**config.mk**
```make
export PLATFORM = asap7
export DESIGN_NAME = signed_cast_rnd
export DESIGN_NICKNAME = d
export VERILOG_FILES = /design/src/rtl/signed_cast_rnd.sv
export SDC_FILE = /design/constraint.sdc
export NUM_CORES = 1
export LEC_CHECK = 0
export ABC_AREA = 1
export BUFFER_PORTS_ARGS = -buffer_cell BUFx2_ASAP7_75t_R
export CORE_MARGIN = 1.2
export CORE_UTILIZATION = 59
export CORNER = WC
export CTS_BUF_LIST = BUFx2_ASAP7_75t_R
export DETAILED_ROUTE_END_ITERATION = 7
export PLACE_DENSITY = 0.83
export SYNTH_ARGS = -nofsm -noshare
export SYNTH_HDL_FRONTEND = slang
export SYNTH_SLANG_ARGS = --single-unit
```
**constraint.sdc**
```tcl
# times in ps, capacitances in fF
create_clock -name clk -period 570 [get_ports clk]
set_input_delay 0 -clock clk [delete_from_list [all_inputs] [get_ports clk]]
set_output_delay 0 -clock clk [all_outputs]
set_load 0.5 [all_outputs]
```
**src/rtl/signed_cast_rnd.sv**
```systemverilog
// Per-lane signed fixed-point recast: stage 1 rounds (or widens), stage 2 saturates.
// Both stages advance together under a single ready/valid handshake.
module signed_cast_rnd #(
    parameter int N_CHANNELS    = 4,
    parameter int DIN_WIDTH     = 16,
    parameter int DIN_POINT     = 8,
    parameter int DOUT_WIDTH    = 12,
    parameter int DOUT_POINT    = 6,
    parameter int SYMMETRIC_SAT = 0
) (
    input  logic                             clk,
    input  logic                             rst,
    input  logic [1:0]                       round_mode,
    input  logic [N_CHANNELS*DIN_WIDTH-1:0]  din,
    input  logic                             din_valid,
    output logic                             din_ready,
    output logic [N_CHANNELS*DOUT_WIDTH-1:0] dout,
    output logic                             dout_valid,
    input  logic                             dout_ready,
    output logic [2*N_CHANNELS-1:0]          warning,
    output logic [15:0]                      sat_count,
    input  logic                             clr_count
);

    localparam int D    = DIN_POINT - DOUT_POINT;
    localparam int SH   = (D > 0) ? D : 0;
    localparam int LS   = (D < 0) ? -D : 0;
    localparam int RW   = DIN_WIDTH + 1 + LS;
    localparam int CW   = ((RW > DOUT_WIDTH) ? RW : DOUT_WIDTH) + 1;
    localparam int SHM1 = (SH > 0) ? SH - 1 : 0;
    localparam int BI   = (SH < DIN_WIDTH) ? SH : DIN_WIDTH - 1;

    localparam logic [RW-1:0]        HALF     = RW'(1) << SHM1;
    localparam logic signed [CW-1:0] MAX_V    = $signed({{(CW-DOUT_WIDTH+1){1'b0}}, {(DOUT_WIDTH-1){1'b1}}});
    localparam logic signed [CW-1:0] MIN_FULL = ~MAX_V;
    localparam logic signed [CW-1:0] MIN_V    = (SYMMETRIC_SAT != 0) ? MIN_FULL + CW'(1) : MIN_FULL;

    // Narrowing: bias then arithmetic shift; the extra MSB keeps the biased sum from wrapping.
    function automatic logic signed [RW-1:0] round_lane(input logic signed [DIN_WIDTH-1:0] x,
                                                        input logic [1:0] mode);
        logic signed [RW-1:0] ext;
        logic [RW-1:0]        bias;
        ext  = {{(RW-DIN_WIDTH){x[DIN_WIDTH-1]}}, x};
        bias = '0;
        if (D > 0) begin
            case (mode)
                2'd1:    bias = HALF;
                2'd2:    bias = HALF - RW'(1) + RW'(x[BI]);
                default: bias = '0;
            endcase
            return (ext + $signed(bias)) >>> SH;
        end
        return ext <<< LS;
    endfunction

    // Returns {warning code, clamped lane}.
    function automatic logic [DOUT_WIDTH+1:0] saturate(input logic signed [RW-1:0] v);
        logic signed [CW-1:0] ext;
        ext = {{(CW-RW){v[RW-1]}}, v};
        if (ext > MAX_V) return {2'd1, MAX_V[DOUT_WIDTH-1:0]};
        if (ext < MIN_V) return {2'd2, MIN_V[DOUT_WIDTH-1:0]};
        return {2'd0, ext[DOUT_WIDTH-1:0]};
    endfunction

    logic                             advance;
    logic [N_CHANNELS*RW-1:0]         rnd_p1_q, rnd_p1_d;
    logic                             vld_p1_q, vld_p1_d;
    logic [N_CHANNELS*DOUT_WIDTH-1:0] dout_p2_q, dout_p2_d;
    logic [2*N_CHANNELS-1:0]          warn_p2_q, warn_p2_d;
    logic                             vld_p2_q, vld_p2_d;
    logic [15:0]                      sat_cnt_q, sat_cnt_d;

    assign advance   = ~vld_p2_q | dout_ready;
    assign din_ready = advance & ~rst;

    always_comb begin
        rnd_p1_d  = rnd_p1_q;
        vld_p1_d  = vld_p1_q;
        dout_p2_d = dout_p2_q;
        warn_p2_d = warn_p2_q;
        vld_p2_d  = vld_p2_q;
        sat_cnt_d = sat_cnt_q;
        if (advance) begin
            // stage 1: round the incoming beat with the mode sampled alongside it
            vld_p1_d = din_valid;
            for (int k = 0; k < N_CHANNELS; k++) begin
                rnd_p1_d[k*RW +: RW] = round_lane(din[k*DIN_WIDTH +: DIN_WIDTH], round_mode);
            end
            // stage 2: saturate and register the outputs
            vld_p2_d = vld_p1_q;
            if (vld_p1_q) begin
                for (int k = 0; k < N_CHANNELS; k++) begin
                    {warn_p2_d[2*k +: 2], dout_p2_d[k*DOUT_WIDTH +: DOUT_WIDTH]} =
                        saturate(rnd_p1_q[k*RW +: RW]);
                end
            end
        end
        if (clr_count) begin
            sat_cnt_d = '0;
        end else if (vld_p2_q && dout_ready && (|warn_p2_q) && (sat_cnt_q != 16'hFFFF)) begin
            sat_cnt_d = sat_cnt_q + 16'd1;
        end
    end

    always_ff @(posedge clk) begin
        if (rst) begin
            vld_p1_q  <= 1'b0;
            vld_p2_q  <= 1'b0;
            dout_p2_q <= '0;
            warn_p2_q <= '0;
            sat_cnt_q <= '0;
        end else begin
            vld_p1_q  <= vld_p1_d;
            vld_p2_q  <= vld_p2_d;
            dout_p2_q <= dout_p2_d;
            warn_p2_q <= warn_p2_d;
            sat_cnt_q <= sat_cnt_d;
        end
    end

    always_ff @(posedge clk) begin
        rnd_p1_q <= rnd_p1_d;
    end

    assign dout       = dout_p2_q;
    assign dout_valid = vld_p2_q;
    assign warning    = warn_p2_q;
    assign sat_count  = sat_cnt_q;

endmodule
```
==> results.cfg, run 1 <==
[outcome]
status = complete, no violations

[timing]
period_needed_ps = 509.5
period_share = 0.8939
rsz0062_at_grt = false
maxSlewHeadroom = 0.2842
fin_setup_tns_ps = 0
worst_slack_ps = 60.48
finalHoldViolCount = 0
setup_viol = 0
fmax_ghz = 1.963
skew_ps = 11.51
tightest_slew_ps = 229.0
slew_viol_final = 0

[layout]
drive_above_1_share = 0.4313
num-nets-final = 1382
layout.area.seq_um2 = 39.07
multi_input_area_um2 = 62.13
synthToLayoutAreaGrowth_pct = 30.46
fill_cells = 825
n_antenna_cell = 0

[floorplanning]
dieArea_um2 = 259.4
core_um2 = 184.4
initial_utilization = 0.6010
ios = 145
die_w_um = 16.11
rows = 50
die_height_um = 16.11

[route]
vias = 9226
drt-pass1-iter-count = 4
routedWlPerCell_um = 1.841
ant_nets = 0
finalWirelength_um = 2622
drc = 0
vias_per_cell = 6.479
drt_iter0_markers = 143

[global_routing]
grt_start_max_net_pins = 39
track_usage = 0.1180
use_m4 = 0.03229
grt_pass1_vias = 8770
use_m2 = 0.2465
grt_overflow = 0
use_m3 = 0.2584
grt_pass1_wl_um = 4049
busiest_layer = M3

[worst_setup_path]
cp-start-kind = register
slowest_delay_ps = 116
crit_arrival_ps = 612
cp_common_cell = NOR2x2
path_max_fanout = 11
cpMaxStageDelayCell = DFFHQNx1
critPathRequiredTime_ps = 672
setup.worst_path.class = reg -> reg
crit_chain = NOR2x2 > NAND3x2 > NOR2x2 > NAND2x2 > NOR2x2 > AOI21x1 > NOR2x1 > NOR2x2
reg2reg_depth = 8
crit_path_end = sat_count[6]
reg2reg_to = sat_count[6]
end_kind = register
timing.rr.start = sat_count[0]
cp-startpoint = sat_count[0]
reg2reg_slack_ps = 60

[synth]
yosysSeqAreaShare = 0.3525
post_synth_inst_count = 901
synthTopCellsByCount = 134 x DFFHQNx1, 132 x INVx1, 111 x NAND2x1
syn-cell-area_um2 = 110.9
synth_flop_cell = DFFHQNx1
yosysMostFrequentCell = DFFHQNx1
yosys.area_share.simple = 0.2796
yosys.area.top_type = DFFHQNx1
synth.distinct_cells = 36
yosysWarnings = 1
synth_comb_area_leader = simple AND/OR/NAND/NOR gates
ys_ff_latch = 134
async_flop_share = 0
syn_nets = 972
synth_top_area_frac = 0.3525
syn_avg_cell_area_um2 = 0.1230
synth_area_leaders = DFFHQNx1 35%, AOI21x1 9.6%, NAND2x1 8.8%
synthAdderAreaFrac = 0.001184
synth_compound_area_frac = 0.2333
synth-xor-area-share = 0.04630

[clocking]
cts_setup_buffers = 0
path_clk_slew_ps = 56
tritoncts = done
cts.repair.resized = 0
ctsHtreeMaxLevel = 4
cts_buffers = 17
cts_root_buffer = BUFx2
cts.sinks = 134
clock_path_buffers = 2
hold_buffers = 231
insertion_delay_ps = 126

[power_and_ir_drop]
powerDensity_nw_per_um2 = 3280
vdd_ir_drop_max_v = 0.001472
leakage_uw = 1.708

[placement]
place_congestion = 0.5767
numPortBuffers = 144
dp_hpwl_um = 1621
post-place-ws_ps = 71.89

[flow_run]
cap_violations = 0

[worst_hold_path]
hp-class = in -> reg
==> placed cells by master, fill, tap and decap left out, types with 2 or more instances in the layout <==
cell	Yosys	layout
OR3x1	19	19
DFFHQNx1	134	134
OR2x2	2	2
NOR2x2	10	10
AND3x1	22	22
NAND3x1	21	21
NOR2x1	66	66
AOI211x1	4	4
INVx1	132	131
OA21x2	7	7
NAND2x1	111	111
INVx2	10	14
NAND2x2	3	3
BUFx2	36	447
NOR3x1	11	11
AND2x2	33	33
INVx4	0	4
AND5x1	2	2
XOR2x2	23	23
XNOR2x2	9	9
AOI21x1	91	91
OAI22x1	9	9
AO21x1	83	83
OAI21x1	38	38
INVx3	1	5
AND4x1	10	10
BUFx3	1	3
OA211x2	4	4
==> critical path, delay by kind of cell, from the launching register on <==
family	cells	cell delay (ps)
flops	1	116
simple gates	7	273
compound gates	1	92
==> how the worst min path moves through the flow <==
stage                     cells past startpoint           end  slack [ps]     from
after floorplan                               2   rnd_p1_q[9]           7  din[11]
after global placement                        3   rnd_p1_q[9]          44  din[11]
after detailed placement                      3   rnd_p1_q[9]          44  din[11]
after CTS                                     3  rnd_p1_q[21]         -57  din[22]
after global routing                          7  rnd_p1_q[50]        -0.4  din[47]
final                                         7  rnd_p1_q[50]           8  din[47]
==> through the flow <==
step	hold slack (ps)	power (uW)	area [um2]	std cells	utilization
3_5_place_dp	43.66	340.4	122.2	1116	0.6626
5_1_grt	-0.4240	488.0	144.6	1424	0.7841
3_3_place_gp	43.69	339.4	122.2	1116	0.6626
6_report	7.594	474.4	144.6	1424	0.7841
4_1_cts	-56.64	467.7	141.3	1379	0.7663
2_1_floorplan	7.239	316.7	110.9	901	-
==> logic make-up after synthesis <==
family	Yosys count
adders and majority gates	1
buffers and inverters	184
AOI/OAI and AO/OA	238
xor gates and xnor gates	32
and+or+nand+nor	312
DFF	134
==> metal layers <==
layer  up-vias  wire (um)
M1        3707          -
M2        4853        897
M3         541       1372
M4         125        250
M5           0        101
M6           0          0
M7           -          0
==> where the power goes <==
part           total (uW)  internal [uW]  leakage (uW)  switching (uW)
logic                 118           58.5          1.29            58.6
clock network         113           34.3        0.0304            78.7
registers             243            234         0.382            8.52
==> cell type report <==
type / instances / share of cell area
inverter: 145 / 0.04668
clock inverter: 11 / 0.005242
timing repair buffer: 430 / 0.2176
multi-input combinational: 583 / 0.4296
sequential: 134 / 0.2702
tap: 100 / 0.02016
clock buffer: 21 / 0.01059
==> sequential cells by signal (all words and copies together) (netlist names) <==
name / cells
dout: 48
dout_valid: 1
rnd_p1_q: 60
sat_count: 16
vld_p1_q: 1
warning: 8
No activity file was read; power rests on OpenSTA's default activity.
==> run 2, diff against run 1 <==
Settings changed: MAX_ROUTING_LAYER set to M5, PLACE_DENSITY 0.83 to 0.94.
==> run 2 against run 1 <==
Net effect:
- cell count down 0.35%
- final area down 0.18%
- sequential share of layout area about the same
- non-clock buffer count down 5
- clock skew up 1.2 ps
- clock-buffer cell count down 1
- via count up 5.9%
- first-iteration DRC count up 47%
- critical path depth down 3
- critical endpoint is now warning[4]
==> results.cfg, run 2 (same netlist as run 1, synthesis figures left out) <==
[outcome]
status = complete, no violations

[route]
vias = 9771
drc = 0
ant_nets = 0
drt-pass1-iter-count = 4
drt_iter0_markers = 210
finalWirelength_um = 3010
vias_per_cell = 6.886
routedWlPerCell_um = 2.121

[clocking]
ctsHtreeMaxLevel = 4
tritoncts = done
clock_path_buffers = 2
insertion_delay_ps = 129
cts_buffers = 17
cts_root_buffer = BUFx2
cts.repair.resized = 0
path_clk_slew_ps = 60
cts.sinks = 134

[floorplanning]
dieArea_um2 = 259.4
ios = 145
rows = 50
initial_utilization = 0.6010
die_w_um = 16.11
die_height_um = 16.11
core_um2 = 184.4

[placement]
post-place-ws_ps = 54.96
numPortBuffers = 144
placed_cells_incl_taps = 1114
dp_hpwl_um = 1631
place_congestion = 0.6352

[layout]
num-nets-final = 1377
fill_cells = 613
fin_cells = 1419
largest_register_ffs = 60
final_common_cell = BUFx2
synthToLayoutAreaGrowth_pct = 30.22
drive_above_1_share = 0.4291
regMostFlops = rnd_p1_q
final_cell_mix = 443 x BUFx2, 134 x DFFHQNx1, 131 x INVx1, 111 x NAND2x1, 91 x AOI21x1
n_antenna_cell = 0

[worst_hold_path]
holdPathStages = 8
hold_path.startpoint = din[14]
hp-class = in -> reg

[worst_setup_path]
cp-startpoint = dout_valid
critPathRequiredTime_ps = 673
path_max_fanout = 52
reg2reg_depth = 5
timing.rr.start = dout_valid
end_kind = register
crit_arrival_ps = 659
setup.worst_path.class = reg -> reg
cp-start-kind = register

[power_and_ir_drop]
leakage_uw = 1.705
powerDensity_nw_per_um2 = 3366
vdd_ir_drop_max_v = 0.001362
power_uw = 485.9

[timing]
setup_viol = 0
worst_slack_ps = 14.04
tightest_slew_ps = 264.2
slew_viol_final = 0
period_needed_ps = 556.0
finalHoldViolCount = 0
skew_ps = 12.75
period_share = 0.9754
fmax_ghz = 1.799
fin_setup_tns_ps = 0
maxSlewHeadroom = 0.1745

[global_routing]
grt_overflow = 0
grt_start_max_net_pins = 53
track_usage = 0.1702
grt_pass1_wl_um = 4442
grt_pass1_vias = 9191

[flow_run]
cap_violations = 0
## run 2: cell types whose count changed in the layout (fill, tap and decap cells not counted), sizes merged
cell | before | now
BUF | 451 | 445
INV | 156 | 157
## run 2: final cells by class
| type | count | area (um2) | area share |
|---|---|---|---|
| clock inverters | 12 | 0.9914 | 0.006868 |
| well taps | 100 | 2.916 | 0.02020 |
| inverters | 145 | 6.751 | 0.04676 |
| repair buffers | 425 | 31.04 | 0.2150 |
| multi-input cells | 583 | 62.13 | 0.4304 |
| clock buffers | 20 | 1.458 | 0.01010 |
| flip-flops and latches | 134 | 39.07 | 0.2707 |
## run 2: worst paths after layout
path | to | slack, ps
max | warning[4] | 14
min reg2reg | dout[47] | 76
max reg2reg | warning[4] | 14
min | rnd_p1_q[12] | 6
## run 2: per-stage QoR
stage | hold WS [ps] | util | cell area, um2
3_3_place_gp | 42.65 | 0.6615 | 122.0
5_1_grt | -2.034 | 0.7827 | 144.4
6_report | 5.683 | 0.7827 | 144.4
3_5_place_dp | 43.17 | 0.6615 | 122.0
2_1_floorplan | 7.239 | - | 110.9
4_1_cts | -56.85 | 0.7665 | 141.4
## run 2: repair_timing
action,4_1_cts,5_1_grt
hold buffers,232,41
hold endpoints to repair,102,19
setup buffers,0,0
## run 2: worst max-delay path, stage by stage (launching register included)
cell	delay, ps
DFFHQNx1	109
NOR2x1	55
NOR2x1	120
INVx4	148
AO21x1	69
AOI21x1	21
## run 2: where the power goes
part           switching (uW)  internal, uW  total [uW]
clock                    85.2          35.9         121
combinational            61.5          58.2         121
sequential               9.33           234         244
total                     156           328         486
## run 2: per-layer routing
| layer | wire [um] | share of wire | GRT usage | vias to the layer above |
|---|---|---|---|---|
| M1 | - | - | - | 3697 |
| M2 | 869 | 0.29 | 0.2556 | 5036 |
| M3 | 1640 | 0.54 | 0.2983 | 869 |
| M4 | 354 | 0.12 | 0.03722 | 169 |
| M5 | 145 | 0.048 | 0.03933 | 0 |
| M6 | 0 | 0 | - | 0 |
| M7 | 0 | 0 | - | - |
==> run 3, diff against run 2 <==
Settings changed: PLACE_DENSITY 0.94 to 0.93.
==> run 3 against run 2 <==
Net effect:
- first-iteration DRC count decreased by 8.6%
- register-to-register slack improved by 37 ps
- total power decreased by 2.2%
- largest cell class unchanged
- sequential share of layout area increased by 0.12 points
- sequential power about the same
- cell count decreased by 0.35%
- final area decreased by 0.42%
==> results.cfg, run 3 (same netlist as run 1, synthesis figures left out) <==
[outcome]
status = complete, no violations

[floorplanning]
dieArea_um2 = 259.4
die_w_um = 16.11
rows = 50
ios = 145
initial_utilization = 0.6010
die_height_um = 16.11
core_um2 = 184.4

[power_and_ir_drop]
internal_power_uw = 323.2
leakage_uw = 1.694
p_comb_frac = 0.251
netSwitchingFraction = 0.3167
power.share.sequential = 0.512
power_uw = 475.4
vdd_ir_drop_max_v = 0.001366
powerDensity_nw_per_um2 = 3308
p_clk_frac = 0.237
p_sw_uw = 150.6

[layout]
largest_register_ffs = 60
stdcell_area_um2 = 143.7
fin_cells = 1414
synthToLayoutAreaGrowth_pct = 29.67
regMostFlops = rnd_p1_q
n_antenna_cell = 0
final_cell_mix = 435 x BUFx2, 134 x DFFHQNx1, 131 x INVx1, 111 x NAND2x1, 91 x AOI21x1
final_common_cell = BUFx2
drive_above_1_share = 0.4269
num-nets-final = 1372
fill_cells = 697

[global_routing]
grt_pass1_wl_um = 4370
grt_overflow = 0
track_usage = 0.1684
grt_pass1_vias = 9023
grt_start_max_net_pins = 53

[timing]
finalHoldViolCount = 0
period_share = 0.9590
hold_ws_ps = 5.202
tightest_slew_ps = 290.7
skew_ps = 10.11
period_needed_ps = 546.6
slew_viol_final = 0
setup_viol = 0
fin_setup_tns_ps = 0
rsz0062_at_grt = false
maxSlewHeadroom = 0.09164
fmax_ghz = 1.829

[worst_setup_path]
setup.worst_path.class = reg -> out
reg2reg_slack_ps = 51
reg2reg_to = rnd_p1_q[55]
path_max_fanout = 31
reg2reg_depth = 7
cp-start-kind = register
critPathRequiredTime_ps = 570
crit_arrival_ps = 547
timing.rr.start = dout_valid
end_kind = output pin

[clocking]
ctsHtreeMaxLevel = 4
cts.sinks = 134
cts_buffers = 17
clock_path_buffers = 2
insertion_delay_ps = 130
tritoncts = done
cts_root_buffer = BUFx2
path_clk_slew_ps = 56

[worst_hold_path]
holdPathStages = 7
hold_path.startpoint = dout_ready
holdPathEnd = sat_count[4]
hp-class = in -> reg

[route]
ant_nets = 0
vias = 9445
drt-pass1-iter-count = 4
drc = 0
vias_per_cell = 6.680
drt_iter0_markers = 192
routedWlPerCell_um = 2.041
finalWirelength_um = 2886

[placement]
numPortBuffers = 144
dp_hpwl_um = 1623
place_congestion = 0.6299
dpl-instance-area_um2 = 122.0
placed_cells_incl_taps = 1114

[flow_run]
cap_violations = 0
[run 3: cell types whose count changed in the layout (fill, tap and decap cells not counted), sizes merged]
| cell | previous run | this run |
|---|---|---|
| INV | 157 | 159 |
| BUF | 445 | 438 |
[run 3: per-stage QoR]
| step | utilization | worst slack, ps |
|---|---|---|
| floorplan | - | 147.4 |
| global placement | 0.6614 | 81.81 |
| detailed placement | 0.6614 | 74.70 |
| CTS | 0.7655 | 30.28 |
| global route | 0.7794 | 2.622 |
| finish | 0.7794 | 23.35 |
[run 3: layout make-up]
cell class / count / area [um2] / area share
inverter: 145 / 6.751 / 0.04696
sequential: 134 / 39.07 / 0.2718
clock buffer: 18 / 1.312 / 0.009129
tap: 100 / 2.916 / 0.02029
timing repair buffer: 420 / 30.66 / 0.2133
clock inverter: 14 / 0.9040 / 0.006289
multi-input combinational: 583 / 62.13 / 0.4322
[run 3: how the worst max path moves through the flow]
stage	startpoint	to	slack, ps	cells after the start
4_1_cts	dout_valid	din_ready	30	4
5_1_grt	dout_valid	din_ready	3	4
6_report	dout_valid	din_ready	23	4
3_5_place_dp	sat_count[0]	sat_count[1]	75	8
3_3_place_gp	sat_count[0]	sat_count[2]	82	8
2_1_floorplan	sat_count[0]	sat_count[2]	147	9
[run 3: per-layer routing]
metal	up-vias	wire (um)	GRT usage
M1	3688	-	-
M2	4962	885	0.2545
M3	652	1582	0.2954
M4	143	281	0.02975
M5	0	137	0.04399
M6	0	0	-
M7	-	0	-
[run 3: critical path, stage by stage, from the launching register on]
cell,delay (ps)
DFFHQNx1,121
NOR2x1,57
BUFx2,140
NOR2x1,49
BUFx2,44
[run 3: power by group through the flow]
stage / Clock (uW) / Combinational [uW] / Sequential (uW)
2_1_floorplan: 0 / 66.3 / 250
3_3_place_gp: 0 / 87.3 / 251
3_5_place_dp: 0 / 88.5 / 252
4_1_cts: 110 / 112 / 243
5_1_grt: 118 / 124 / 244
6_report: 112 / 119 / 243
[run 3: repair_timing]
item | CTS | global route
resized for setup | 0 | 0
hold buffers | 233 | 35
setup buffers | 0 | 0
endpoints found under the hold margin | 94 | 38
